===== src/rtl/sma_pkg.sv =====
// Shared types and constants for the SMA filter output path.
// Sample width, drop counter width and FIFO level sizing live here.
package sma_pkg;

    localparam int DATA_W = 16;
    localparam int DROP_W = 8;

    typedef logic signed [DATA_W-1:0] sma_sample_t;

    // Level must represent 0..depth inclusive, hence depth+1 states.
    function automatic int level_w(input int depth);
        return $clog2(depth + 1);
    endfunction

endpackage


===== src/rtl/sma_sample_fifo.sv =====
// FWFT synchronous FIFO: a write appears on dout_o one cycle later when empty.
// Backpressure: a push into a full FIFO is ignored unless a pop happens in the same cycle.
module sma_sample_fifo
    import sma_pkg::*;
#(
    parameter int WIDTH = 16,
    parameter int DEPTH = 4
) (
    input  logic                        clk,
    input  logic                        rst,
    input  logic                        flush_i,
    input  logic                        push_i,
    input  logic                        pop_i,
    input  logic [WIDTH-1:0]            din_i,
    output logic [WIDTH-1:0]            dout_o,
    output logic [level_w(DEPTH)-1:0]   level_o,
    output logic                        full_o,
    output logic                        empty_o
);

    localparam int PTR_W = $clog2(DEPTH);
    localparam int LVL_W = level_w(DEPTH);

    logic [WIDTH-1:0] mem_q [DEPTH];
    logic [PTR_W-1:0] wr_ptr_q, wr_ptr_d;
    logic [PTR_W-1:0] rd_ptr_q, rd_ptr_d;
    logic [LVL_W-1:0] level_q, level_d;
    logic             do_push, do_pop;

    // Full/empty come from the level count, so pointers may wrap freely.
    assign empty_o = (level_q == '0);
    assign full_o  = (level_q == LVL_W'(DEPTH));
    assign do_pop  = pop_i && !empty_o && !flush_i;
    assign do_push = push_i && (!full_o || do_pop) && !flush_i;

    always_comb begin
        wr_ptr_d = wr_ptr_q;
        rd_ptr_d = rd_ptr_q;
        level_d  = level_q;
        if (flush_i) begin
            wr_ptr_d = '0;
            rd_ptr_d = '0;
            level_d  = '0;
        end else begin
            if (do_push) wr_ptr_d = wr_ptr_q + 1'b1;
            if (do_pop)  rd_ptr_d = rd_ptr_q + 1'b1;
            case ({do_push, do_pop})
                2'b10:   level_d = level_q + 1'b1;
                2'b01:   level_d = level_q - 1'b1;
                default: level_d = level_q;
            endcase
        end
    end

    always_ff @(posedge clk or negedge rst) begin
        if (!rst) begin
            wr_ptr_q <= '0;
            rd_ptr_q <= '0;
            level_q  <= '0;
        end else begin
            wr_ptr_q <= wr_ptr_d;
            rd_ptr_q <= rd_ptr_d;
            level_q  <= level_d;
        end
    end

    always_ff @(posedge clk) begin
        if (do_push) mem_q[wr_ptr_q] <= din_i;
    end

    assign dout_o  = empty_o ? '0 : mem_q[rd_ptr_q];
    assign level_o = level_q;

endmodule


===== src/rtl/sma_decim_fifo.sv =====
// Keeps every DECIM-th valid SMA sample and buffers it for a valid/ready consumer; 1-cycle push-to-out latency.
// Backpressure: when full without a pop, kept samples are dropped and counted (sticky overflow).
module sma_decim_fifo
    import sma_pkg::*;
#(
    parameter int DATA_W = sma_pkg::DATA_W,
    parameter int DECIM  = 4,
    parameter int DEPTH  = 4,
    parameter int DROP_W = sma_pkg::DROP_W
) (
    input  logic                        clk,
    input  logic                        rst,
    input  logic                        clr,
    input  logic signed [DATA_W-1:0]    x,
    input  logic                        x_valid,
    output logic signed [DATA_W-1:0]    out_data,
    output logic                        out_valid,
    input  logic                        out_ready,
    output logic [level_w(DEPTH)-1:0]   level,
    output logic                        overflow,
    output logic [DROP_W-1:0]           drop_cnt
);

    localparam int              PH_W    = (DECIM > 1) ? $clog2(DECIM) : 1;
    localparam logic [PH_W-1:0] PH_LAST = PH_W'(DECIM - 1);

    logic [PH_W-1:0]   phase_q, phase_d;
    logic              ovf_q, ovf_d;
    logic [DROP_W-1:0] drop_q, drop_d;
    logic              keep, pop, drop;
    logic              fifo_full, fifo_empty;
    logic [DATA_W-1:0] fifo_dout;

    assign keep = x_valid && (phase_q == PH_LAST);
    assign pop  = out_valid && out_ready;
    // A pop in the same cycle frees the slot, so only an unpopped full FIFO drops.
    assign drop = keep && fifo_full && !pop && !clr;

    always_comb begin
        phase_d = phase_q;
        ovf_d   = ovf_q;
        drop_d  = drop_q;
        if (clr) begin
            phase_d = '0;
            ovf_d   = 1'b0;
            drop_d  = '0;
        end else begin
            if (x_valid) phase_d = keep ? '0 : phase_q + 1'b1;
            if (drop) begin
                ovf_d = 1'b1;
                if (drop_q != '1) drop_d = drop_q + 1'b1;
            end
        end
    end

    always_ff @(posedge clk or negedge rst) begin
        if (!rst) begin
            phase_q <= '0;
            ovf_q   <= 1'b0;
            drop_q  <= '0;
        end else begin
            phase_q <= phase_d;
            ovf_q   <= ovf_d;
            drop_q  <= drop_d;
        end
    end

    sma_sample_fifo #(
        .WIDTH (DATA_W),
        .DEPTH (DEPTH)
    ) u_fifo (
        .clk     (clk),
        .rst     (rst),
        .flush_i (clr),
        .push_i  (keep),
        .pop_i   (pop),
        .din_i   (x),
        .dout_o  (fifo_dout),
        .level_o (level),
        .full_o  (fifo_full),
        .empty_o (fifo_empty)
    );

    assign out_data  = fifo_dout;
    assign out_valid = !fifo_empty;
    assign overflow  = ovf_q;
    assign drop_cnt  = drop_q;

endmodule


===== config.mk =====
export PLATFORM = asap7
export DESIGN_NAME = sma_decim_fifo
export DESIGN_NICKNAME = d
export VERILOG_FILES = /design/src/rtl/sma_pkg.sv /design/src/rtl/sma_sample_fifo.sv /design/src/rtl/sma_decim_fifo.sv
export SDC_FILE = /design/constraint.sdc
export NUM_CORES = 1
export LEC_CHECK = 0
export ABC_AREA = 1
export BUFFER_PORTS_ARGS = -buffer_cell BUFx2_ASAP7_75t_R
export CAP_MARGIN = 20
export CORE_MARGIN = 2.5
export CORE_UTILIZATION = 35
export CORNER = WC
export CTS_CLUSTER_SIZE = 10
export DETAILED_ROUTE_END_ITERATION = 16
export GPL_ROUTABILITY_DRIVEN = 0
export PLACE_DENSITY = 0.59
export SLEW_MARGIN = 20
export SYNTH_ARGS = -nofsm -noshare
export SYNTH_HDL_FRONTEND = slang
export SYNTH_SLANG_ARGS = --single-unit

===== constraint.sdc =====
# times in ps, capacitances in fF
create_clock -name clk -period 435 [get_ports clk]
set_input_delay 108.75 -clock clk [delete_from_list [all_inputs] [get_ports clk]]
set_output_delay 108.75 -clock clk [all_outputs]
set_load 2 [all_outputs]

==> impl_metrics.toml, run 1 <==
[sta]
max_slew_margin_pct = 51.3
final_max_slew_viol_count = 0
holdWs_ps = 21.9
fin_tns_setup_ps = -2782
setup_viol = 84
finClkSkew_ps = 6.34
setup_ws_ps = -91.8
fmax_mhz = 1900
worst_slew_pin_slew_ps = 156
rsz0062_at_grt = "yes"
finalCritPeriodShare_pct = 121
hold_viol = 0
fin_crit_ps = 527

[status]
status = "finished with violations"
violations = "negative setup slack"

[global_routing]
gr-total-overflow = 0
grt_max_degree = 33
grt_pass1_wl_mm = 1.86
grtUsageTotal_pct = 4.57
grt_pass1_vias = 3627

[floorplan]
start_util_pct = 36.0
rows = 46
chipHeight_um = 17.7
dieArea_sq_um = 315
chipWidth_um = 17.7
ios = 50
core-area_sq_um = 158

[pwr]
switchingPower_uw = 213
total_power_uw = 596
p_comb_share_pct = 47.7
p_int_uw = 382
power.leakage_nw = 1050
pwr-share-seq_pct = 33.5
p_per_area_nw_per_um2 = 7970
peakVddDrop_mv = 2.36
switching_share_pct = 35.7
p_clk_share_pct = 18.7

[drt]
dr.pass1.iters = 4
ant_nets = 0
dr_wl_m4_um = 139
drtIter0Drc = 72
wl_m3_um = 629
vias = 4236
drc = 0
finalWirelength_mm = 1.37
wl_per_cell_um = 2.11
viasPerCell = 6.53
m2Wirelength_um = 551

[clocking]
clk_latency_ps = 96
cts_tree = "done"
postCtsHoldBufs = 0
cts.sinks = 82
htreeDepth = 3
root_buffer = "BUFx4"
path_clk_slew_ps = 41
cts_buffers = 9
cts_buffer_depth = 2

[synthesis]
post_synth_num_cell_types = 25
synth_area_sq_um = 56.8
synth_flop_cell = "DFFHQNx1"
synth_async_sr_flop_share_pct = 22.0
syn_area_per_cell_sq_um = 0.134
syn_inst = 425
yosys_warnings = 1
yosysSeqAreaShare_pct = 44.9
yosys_register_bits = 82

[cells_and_area]
num-fill-cells = 787
area.growth.synth_to_final_pct = 31.6
mostFrequentLayoutCells = "AO21x1 (134), NOR2x1 (66), DFFHQNx1 (64)"
instances_no_fill = 649
layout.cells.most_common = "AO21x1"
finish.net_count = 573
fin_area_sq_um = 74.8
regArea_sq_um = 25.5
multiInputGateArea_sq_um = 29.5
drive_gt1_share_pct = 33.6
diodes = 0

[worst_setup_path]
critPathMaxFanout = 5
cp-end-kind = "output pin"
crit_type = "reg -> out"
crit_slowest_cell = "DFFASRHQNx1"
crit_path_max_incr_delay_ps = 113
crit_chain = "BUFx3, BUFx6f, AO21x1, AO21x1, AOI21x1, BUFx3"
worstPathRequired_ps = 326
crit_arrival_ps = 418
startpoint_type = "flip-flop"

[placement]
post-place-cells = 582
place_area_sq_um = 63.4
post-dp-hpwl_um = 812
port_buffers = 49

[min_path]
holdCritPathClass = "in -> async"

[flow_run]
maxCapViolCount = 0
-- Yosys cell counts (4+ instances only) --
| master | instances | area [sq um] |
|---|---|---|
| DFFASRHQNx1 | 18 | 6.82 |
| OA21x2 | 4 | 0.408 |
| AND3x1 | 4 | 0.350 |
| NOR2x1 | 82 | 7.17 |
| INVx1 | 25 | 1.09 |
| BUFx6f | 4 | 0.583 |
| NAND2x1 | 14 | 1.22 |
| AO21x1 | 134 | 11.7 |
| AOI21x1 | 25 | 2.92 |
| DFFHQNx1 | 64 | 18.7 |
| OAI21x1 | 5 | 0.583 |
| BUFx2 | 15 | 1.09 |
| BUFx3 | 7 | 0.612 |
-- flip-flops by register name, indices dropped and copies added, names as in the netlist --
register and cells:
u_fifo.level_o 3, u_fifo.rd_ptr_q 2, overflow 1, u_fifo.mem_q 64, phase_q 2, drop_cnt 8, u_fifo.wr_ptr_q 2
-- critical path, delay by kind of cell (launching register included) --
kind,cells,cell delay (ps)
AOI/OAI and AO/OA,3,89
buffers and inverters,3,120
DFF,1,113
-- through the flow --
stage          utilization (%)  setup slack [ps]
3_5_place_dp              40.2             -5.43
5_1_grt                   47.4              -105
3_3_place_gp              40.2              1.35
2_1_floorplan                -              2.79
4_1_cts                   42.8             -91.9
6_report                  47.4             -91.8
-- worst paths after layout --
check,slack (ps),depth (start not counted),startpoint,endpoint
setup / recovery,-92,6,u_fifo.rd_ptr_q[0],out_data[5]
hold / removal,22,1,rst,drop_cnt[5]
setup reg to reg,-30,12,u_fifo.level_o[0],u_fifo.mem_q[3][1]
hold reg to reg,85,1,drop_cnt[7],drop_cnt[7]
max in group asynchronous,375,1,rst,u_fifo.level_o[0]
min in group clk,43,2,x[11],u_fifo.mem_q[0][11]
-- layout make-up --
cell class / count / share of cell area, %
multi-input cells: 292 / 39.4
flip-flops and latches: 82 / 34.1
repair buffers: 122 / 17.5
well taps: 92 / 3.59
inverters: 27 / 1.76
clock buffers: 10 / 1.50
clock inverters: 6 / 1.05
tie cells: 18 / 1.05
-- layer usage --
layer	track usage [%]	part of all wire (%)	up-vias
M3	8.39	46	247
M7	0	0	-
M2	10.1	40	2287
M1	-	-	1650
M5	2.14	3.6	2
M4	1.75	10	50
M6	0	0	0
-- timing repair --
action,in CTS,in global routing
cloned,4,13
resized for setup,36,84
setup buffers,13,21
endpoints found under the setup margin,22,90
hold endpoints to repair,0,0
pin swaps,13,29
-- power groups by stage --
| stage | Sequential, mW | Clock (mW) | Combinational, mW |
|---|---|---|---|
| global route | 0.201 | 0.119 | 0.301 |
| floorplan | 0.205 | 0 | 0.165 |
| finish | 0.200 | 0.112 | 0.284 |
| CTS | 0.199 | 0.113 | 0.270 |
| detailed placement | 0.209 | 0 | 0.234 |
| global placement | 0.209 | 0 | 0.232 |
-- cells by family (layout without fill, tap and decap cells) --
group	count (synthesis)	after routing	share of synthesized area [%]
AOI/OAI and AO/OA	169	169	27.8
buffers and inverters	56	165	7.55
DFF	82	82	44.9
and+or+nand+nor	115	121	19.2
other	1	18	0.0770
xor gates and xnor gates	2	2	0.565
Note: power is estimated with default switching activity, not from simulation.
==> run 2, diff against run 1 <==
--- a/config.mk
+++ b/config.mk
@@ -14,7 +14,6 @@
 export CTS_CLUSTER_SIZE = 10
 export DETAILED_ROUTE_END_ITERATION = 16
 export GPL_ROUTABILITY_DRIVEN = 0
-export PLACE_DENSITY = 0.59
 export SLEW_MARGIN = 20
 export SYNTH_ARGS = -nofsm -noshare
 export SYNTH_HDL_FRONTEND = slang
==> run 2 against run 1 <==
  * The flow still finishes with violations (negative setup slack)
  * Utilization decreased by 1.8 points
  * Final cell count shrank 4.2%
  * Sequential cell count unchanged
  * Critical path depth up 1
  * Cell area down 3.7%
==> impl_metrics.toml, run 2 (same netlist as run 1, synthesis figures left out) <==
[status]
status = "finished with violations"
violations = "negative setup slack"

[cells_and_area]
instances_no_fill = 622
finish.net_count = 546
postLayoutCoreUtil_pct = 45.7
mostFrequentLayoutCells = "AO21x1 (134), NOR2x1 (65), DFFHQNx1 (64)"
diodes = 0
drive_gt1_share_pct = 30.2
layout.cells.most_common = "AO21x1"
num-fill-cells = 773
area.growth.synth_to_final_pct = 26.7
largest-register = "u_fifo.mem_q"
fin_area_sq_um = 72.0
largest_register_ffs = 64

[worst_setup_path]
worstPathRequired_ps = 326
reg2reg_slack_ps = -0.1
cp-end-kind = "output pin"
critPathLaunch = "u_fifo.rd_ptr_q[0]"
crit_arrival_ps = 416
startpoint_type = "flip-flop"
critPathMaxFanout = 6
crit_type = "reg -> out"
regToRegStartpoint = "u_fifo.level_o[1]"

[pwr]
peakVddDrop_mv = 2.01
p_per_area_nw_per_um2 = 8490
switching_share_pct = 33.6
p_clk_share_pct = 24.9
p_int_uw = 405
power.leakage_nw = 961
switchingPower_uw = 206
pwr-share-seq_pct = 32.7
p_comb_share_pct = 42.3

[global_routing]
grt_pass1_vias = 3677
gr-total-overflow = 0
grtUsageTotal_pct = 4.71
grt_pass1_wl_mm = 1.91
grt_max_degree = 35

[floorplan]
ios = 50
chipWidth_um = 17.7
dieArea_sq_um = 315
start_util_pct = 36.0
core-area_sq_um = 158
chipHeight_um = 17.7
rows = 46

[sta]
setup_ws_ps = -90.2
fin_crit_ps = 525
worst_slew_pin_slew_ps = 133
finClkSkew_ps = 6.57
finalCritPeriodShare_pct = 121
final_max_slew_viol_count = 0
fmax_mhz = 1900
fin_tns_setup_ps = -1397
setup_viol = 18
rsz0062_at_grt = "yes"
max_slew_margin_pct = 58.5
hold_viol = 0

[clocking]
clk_latency_ps = 95
htreeDepth = 3
path_clk_slew_ps = 40
root_buffer = "BUFx4"
cts_buffers = 9
cts_buffer_depth = 2
postCtsHoldBufs = 0
cts.sinks = 82
cts_tree = "done"

[drt]
wl_per_cell_um = 2.14
finalWirelength_mm = 1.33
drc = 0
dr.pass1.iters = 4
ant_nets = 0
drtIter0Drc = 53
viasPerCell = 6.63
vias = 4122

[placement]
post-place-cells = 580
place_area_sq_um = 63.2
port_buffers = 49
post-dp-hpwl_um = 791

[min_path]
holdCritPathClass = "in -> async"

[flow_run]
maxCapViolCount = 0
run 2: worst paths after layout:
kind                            cells after the start                   to
worst min-delay path                                1          drop_cnt[5]
worst max-delay path                                7         out_data[14]
max in group asynchronous                           1          drop_cnt[2]
worst min register to register                      1          drop_cnt[7]
min in group clk                                    2           phase_q[0]
worst max register to register                     10  u_fifo.mem_q[2][15]
run 2: layer usage:
metal / global-route usage, % / up-vias / wire length [um]
M7: 0 / - / 0
M2: 10.5 / 2282 / 544
M5: 2.07 / 0 / 46
M4: 1.83 / 49 / 126
M3: 8.60 / 197 / 614
M6: 0 / 0 / 0
M1: - / 1594 / -
run 2: metrics by stage:
stage	hold slack (ps)	setup WS, ps	power (mW)
2_1_floorplan	80.5	2.79	0.370
3_3_place_gp	84.5	-3.21	0.437
3_5_place_dp	85.4	-5.71	0.437
4_1_cts	23.6	-85.4	0.590
5_1_grt	20.8	-107	0.634
6_report	23.8	-90.2	0.611
run 2: final cells by class:
cell class	count	area [sq um]	share of cell area [%]
clock buffers	13	2.30	3.20
clock inverters	3	0.248	0.344
inverters	27	1.28	1.78
multi-input cells	291	29.3	40.8
flip-flops and latches	82	25.5	35.4
well taps	92	2.68	3.73
tie cells	18	0.787	1.09
repair buffers	96	9.84	13.7
run 2: critical path, stage by stage, from the launching register on:
cell,delay [ps]
DFFASRHQNx1,112
INVx2,23
BUFx6f,33
BUFx12f,27
AO21x1,33
AO21x1,36
AOI21x1,19
BUFx2,36
run 2: timing repair:
item,in CTS,in global routing
setup buffers,3,9
endpoints found under the setup margin,39,72
pin swaps,2,10
cloned,5,10
resized for setup,19,61
run 2: power by group through the flow:
stage,logic (mW),clock network (mW),registers [mW]
3_3_place_gp,0.228,0,0.208
5_1_grt,0.275,0.159,0.201
3_5_place_dp,0.229,0,0.208
6_report,0.259,0.152,0.200
4_1_cts,0.237,0.154,0.200
2_1_floorplan,0.165,0,0.205
==> run 3, diff against run 2 <==
--- a/config.mk
+++ b/config.mk
@@ -5,7 +5,6 @@
 export SDC_FILE = /design/constraint.sdc
 export NUM_CORES = 1
 export LEC_CHECK = 0
-export ABC_AREA = 1
 export BUFFER_PORTS_ARGS = -buffer_cell BUFx2_ASAP7_75t_R
 export CAP_MARGIN = 20
 export CORE_MARGIN = 2.5
==> run 3 against run 2 <==
  * The flow still finishes with violations (negative setup slack)
  * Non-clock buffer count is 5 lower
  * Die area is 1.6% higher
  * Global-route usage is 0.14 points lower
  * Critical path depth is 2 lower
  * Critical path type unchanged
  * Largest power group is now sequential cells
==> impl_metrics.toml, run 3 <==
[cells_and_area]
diodes = 0
finish.net_count = 553
area.growth.synth_to_final_pct = 22.6
largest-register = "u_fifo.mem_q"
fin_area_sq_um = 71.2
drive_gt1_share_pct = 39.1
layout.cells.most_common = "DFFHQNx1"
mostFrequentLayoutCells = "DFFHQNx1 (64), NOR2x1 (52), BUFx2 (52)"
largest_register_ffs = 64

[clocking]
cts_buffers = 9
htreeDepth = 3
root_buffer = "BUFx4"
clk_latency_ps = 96
postCtsHoldBufs = 0
cts_buffer_depth = 2
cts.sinks = 82
path_clk_slew_ps = 41
cts_tree = "done"

[synthesis]
syn_area_per_cell_sq_um = 0.132
yosys_register_bits = 82
synth_top_area_share_pct = 32.1
synth_commonest_cells = "DFFHQNx1 (64), NAND2x1 (54), NOR2x1 (52)"
post_synth_num_cell_types = 32
synth_async_sr_flop_share_pct = 22.0
synth_area_sq_um = 58.1
synth_flop_cell = "DFFHQNx1"
yosysTopAreaCell = "DFFHQNx1"
syn_inst = 441
synth_most_common_cell = "DFFHQNx1"
yosysSeqAreaShare_pct = 43.9
ys_top_cells_by_area = "DFFHQNx1 (32%), DFFASRHQNx1 (12%), NAND2x1 (8.1%)"
yosys_warnings = 1

[floorplan]
ios = 50
start_util_pct = 36.5
core-area_sq_um = 159
chipWidth_um = 17.9
dieArea_sq_um = 320
chipHeight_um = 17.9
rows = 46

[drt]
wl_per_cell_um = 1.94
dr.pass1.iters = 3
finalWirelength_mm = 1.22
ant_nets = 0
vias = 3966
drtIter0Drc = 86
drc = 0
viasPerCell = 6.31

[min_path]
holdCritPathClass = "in -> async"

[sta]
setup_ws_ps = -79.1
worst_slew_pin_slew_ps = 127
final_max_slew_viol_count = 0
fmax_mhz = 1950
hold_viol = 0
finalCritPeriodShare_pct = 118
fin_tns_setup_ps = -1306
rsz0062_at_grt = "yes"
max_slew_margin_pct = 60.2
finClkSkew_ps = 6.56
fin_crit_ps = 514
setup_viol = 32

[worst_setup_path]
endpoint = "out_data[6]"
cp-end-kind = "output pin"
crit_type = "reg -> out"
startpoint_type = "flip-flop"
worstPathRequired_ps = 326
reg2reg_slack_ps = -11
critPathLaunch = "u_fifo.rd_ptr_q[0]"
regToRegStartpoint = "u_fifo.level_o[1]"
crit_arrival_ps = 405
critPathMaxFanout = 20
reg2reg_to = "u_fifo.mem_q[2][0]"
r2r_cells = 8

[global_routing]
grt_pass1_vias = 3683
gr-total-overflow = 0
grt_pass1_wl_mm = 1.88
grtUsageTotal_pct = 4.56
grt_max_degree = 23

[flow_run]
maxCapViolCount = 0

[pwr]
peakVddDrop_mv = 2.43
p_per_area_nw_per_um2 = 6220
power.leakage_nw = 974

[status]
violations = "negative setup slack"
status = "finished with violations"

[placement]
port_buffers = 49
place_area_sq_um = 65.1
post-dp-hpwl_um = 835
run 3: changes by cell type after synthesis, moves of 30 or more:
| cell | delta |
|---|---|
| AO21x1 | -83 |
| NAND2x1 | +40 |
| NOR2x1 | -30 |
| OA211x2 | +34 |
| OA21x2 | +30 |
run 3: power by group:
group,switching (mW),internal [mW],leakage [nW]
Combinational,0.0549,0.0770,695
Sequential,0.0122,0.182,246
Clock,0.0657,0.0504,32.3
Total,0.133,0.310,974
run 3: logic make-up after synthesis:
kind of cell | Yosys count | synth area share [%]
flops | 82 | 43.9
buf+inv | 79 | 8.43
xor+xnor | 7 | 1.96
compound gates | 125 | 21.7
other cells | 1 | 0.0753
simple gates | 147 | 24.0
run 3: layout make-up:
class | count | area (sq um)
fillers | 778 | 87.7
multi-input cells | 279 | 28.4
flip-flops and latches | 82 | 25.5
repair buffers | 91 | 9.48
well taps | 92 | 2.68
inverters | 51 | 2.39
clock buffers | 11 | 1.33
tie cells | 18 | 0.787
clock inverters | 5 | 0.729
run 3: what timing repair did:
action	4_1_cts	5_1_grt
pin swaps	0	4
cloned	3	1
setup buffers	6	7
gates resized for setup	32	28
setup endpoints to repair	35	35
run 3: worst max-delay path, cell delays in order, from the launching register on:
cell and delay (ps):
DFFASRHQNx1 98, BUFx6f 42, BUFx6f 41, OA211x2 54
OA21x2 38, BUFx2 33
run 3: worst min-delay path by stage:
stage                     startpoint          end  slack, ps  depth (start not counted)
final                            rst     overflow         21                          1
after global routing             rst     overflow         17                          1
after CTS                        rst     overflow         20                          1
after detailed placement    overflow     overflow         87                          1
after global placement      overflow     overflow         85                          1
after floorplan                  rst  drop_cnt[0]         81                          0
run 3: per-stage QoR:
step           instances  util [%]  power, mW  setup slack [ps]  hold slack [ps]
3_5_place_dp         596      41.0      0.315             -7.51             87.1
3_3_place_gp         596      41.0      0.314             -3.63             85.1
2_1_floorplan        458         -      0.287             -5.55             80.5
5_1_grt              629      44.8      0.459             -94.3             16.9
4_1_cts              621      43.4      0.444             -82.1             20.3
6_report             629      44.8      0.443             -79.1             20.9
run 3: per-layer routing:
layer  vias to the layer above  GRT usage, %  part of all wire [%]  wire (um)
M2                        2147          9.43                    40        486
M1                        1621             -                     -          -
M6                           0             0                     0          0
M5                           0          1.36                   3.4         41
M4                          31          2.27                   8.3        101
M3                         167          9.12                    48        593
M7                           -             0                     0          0
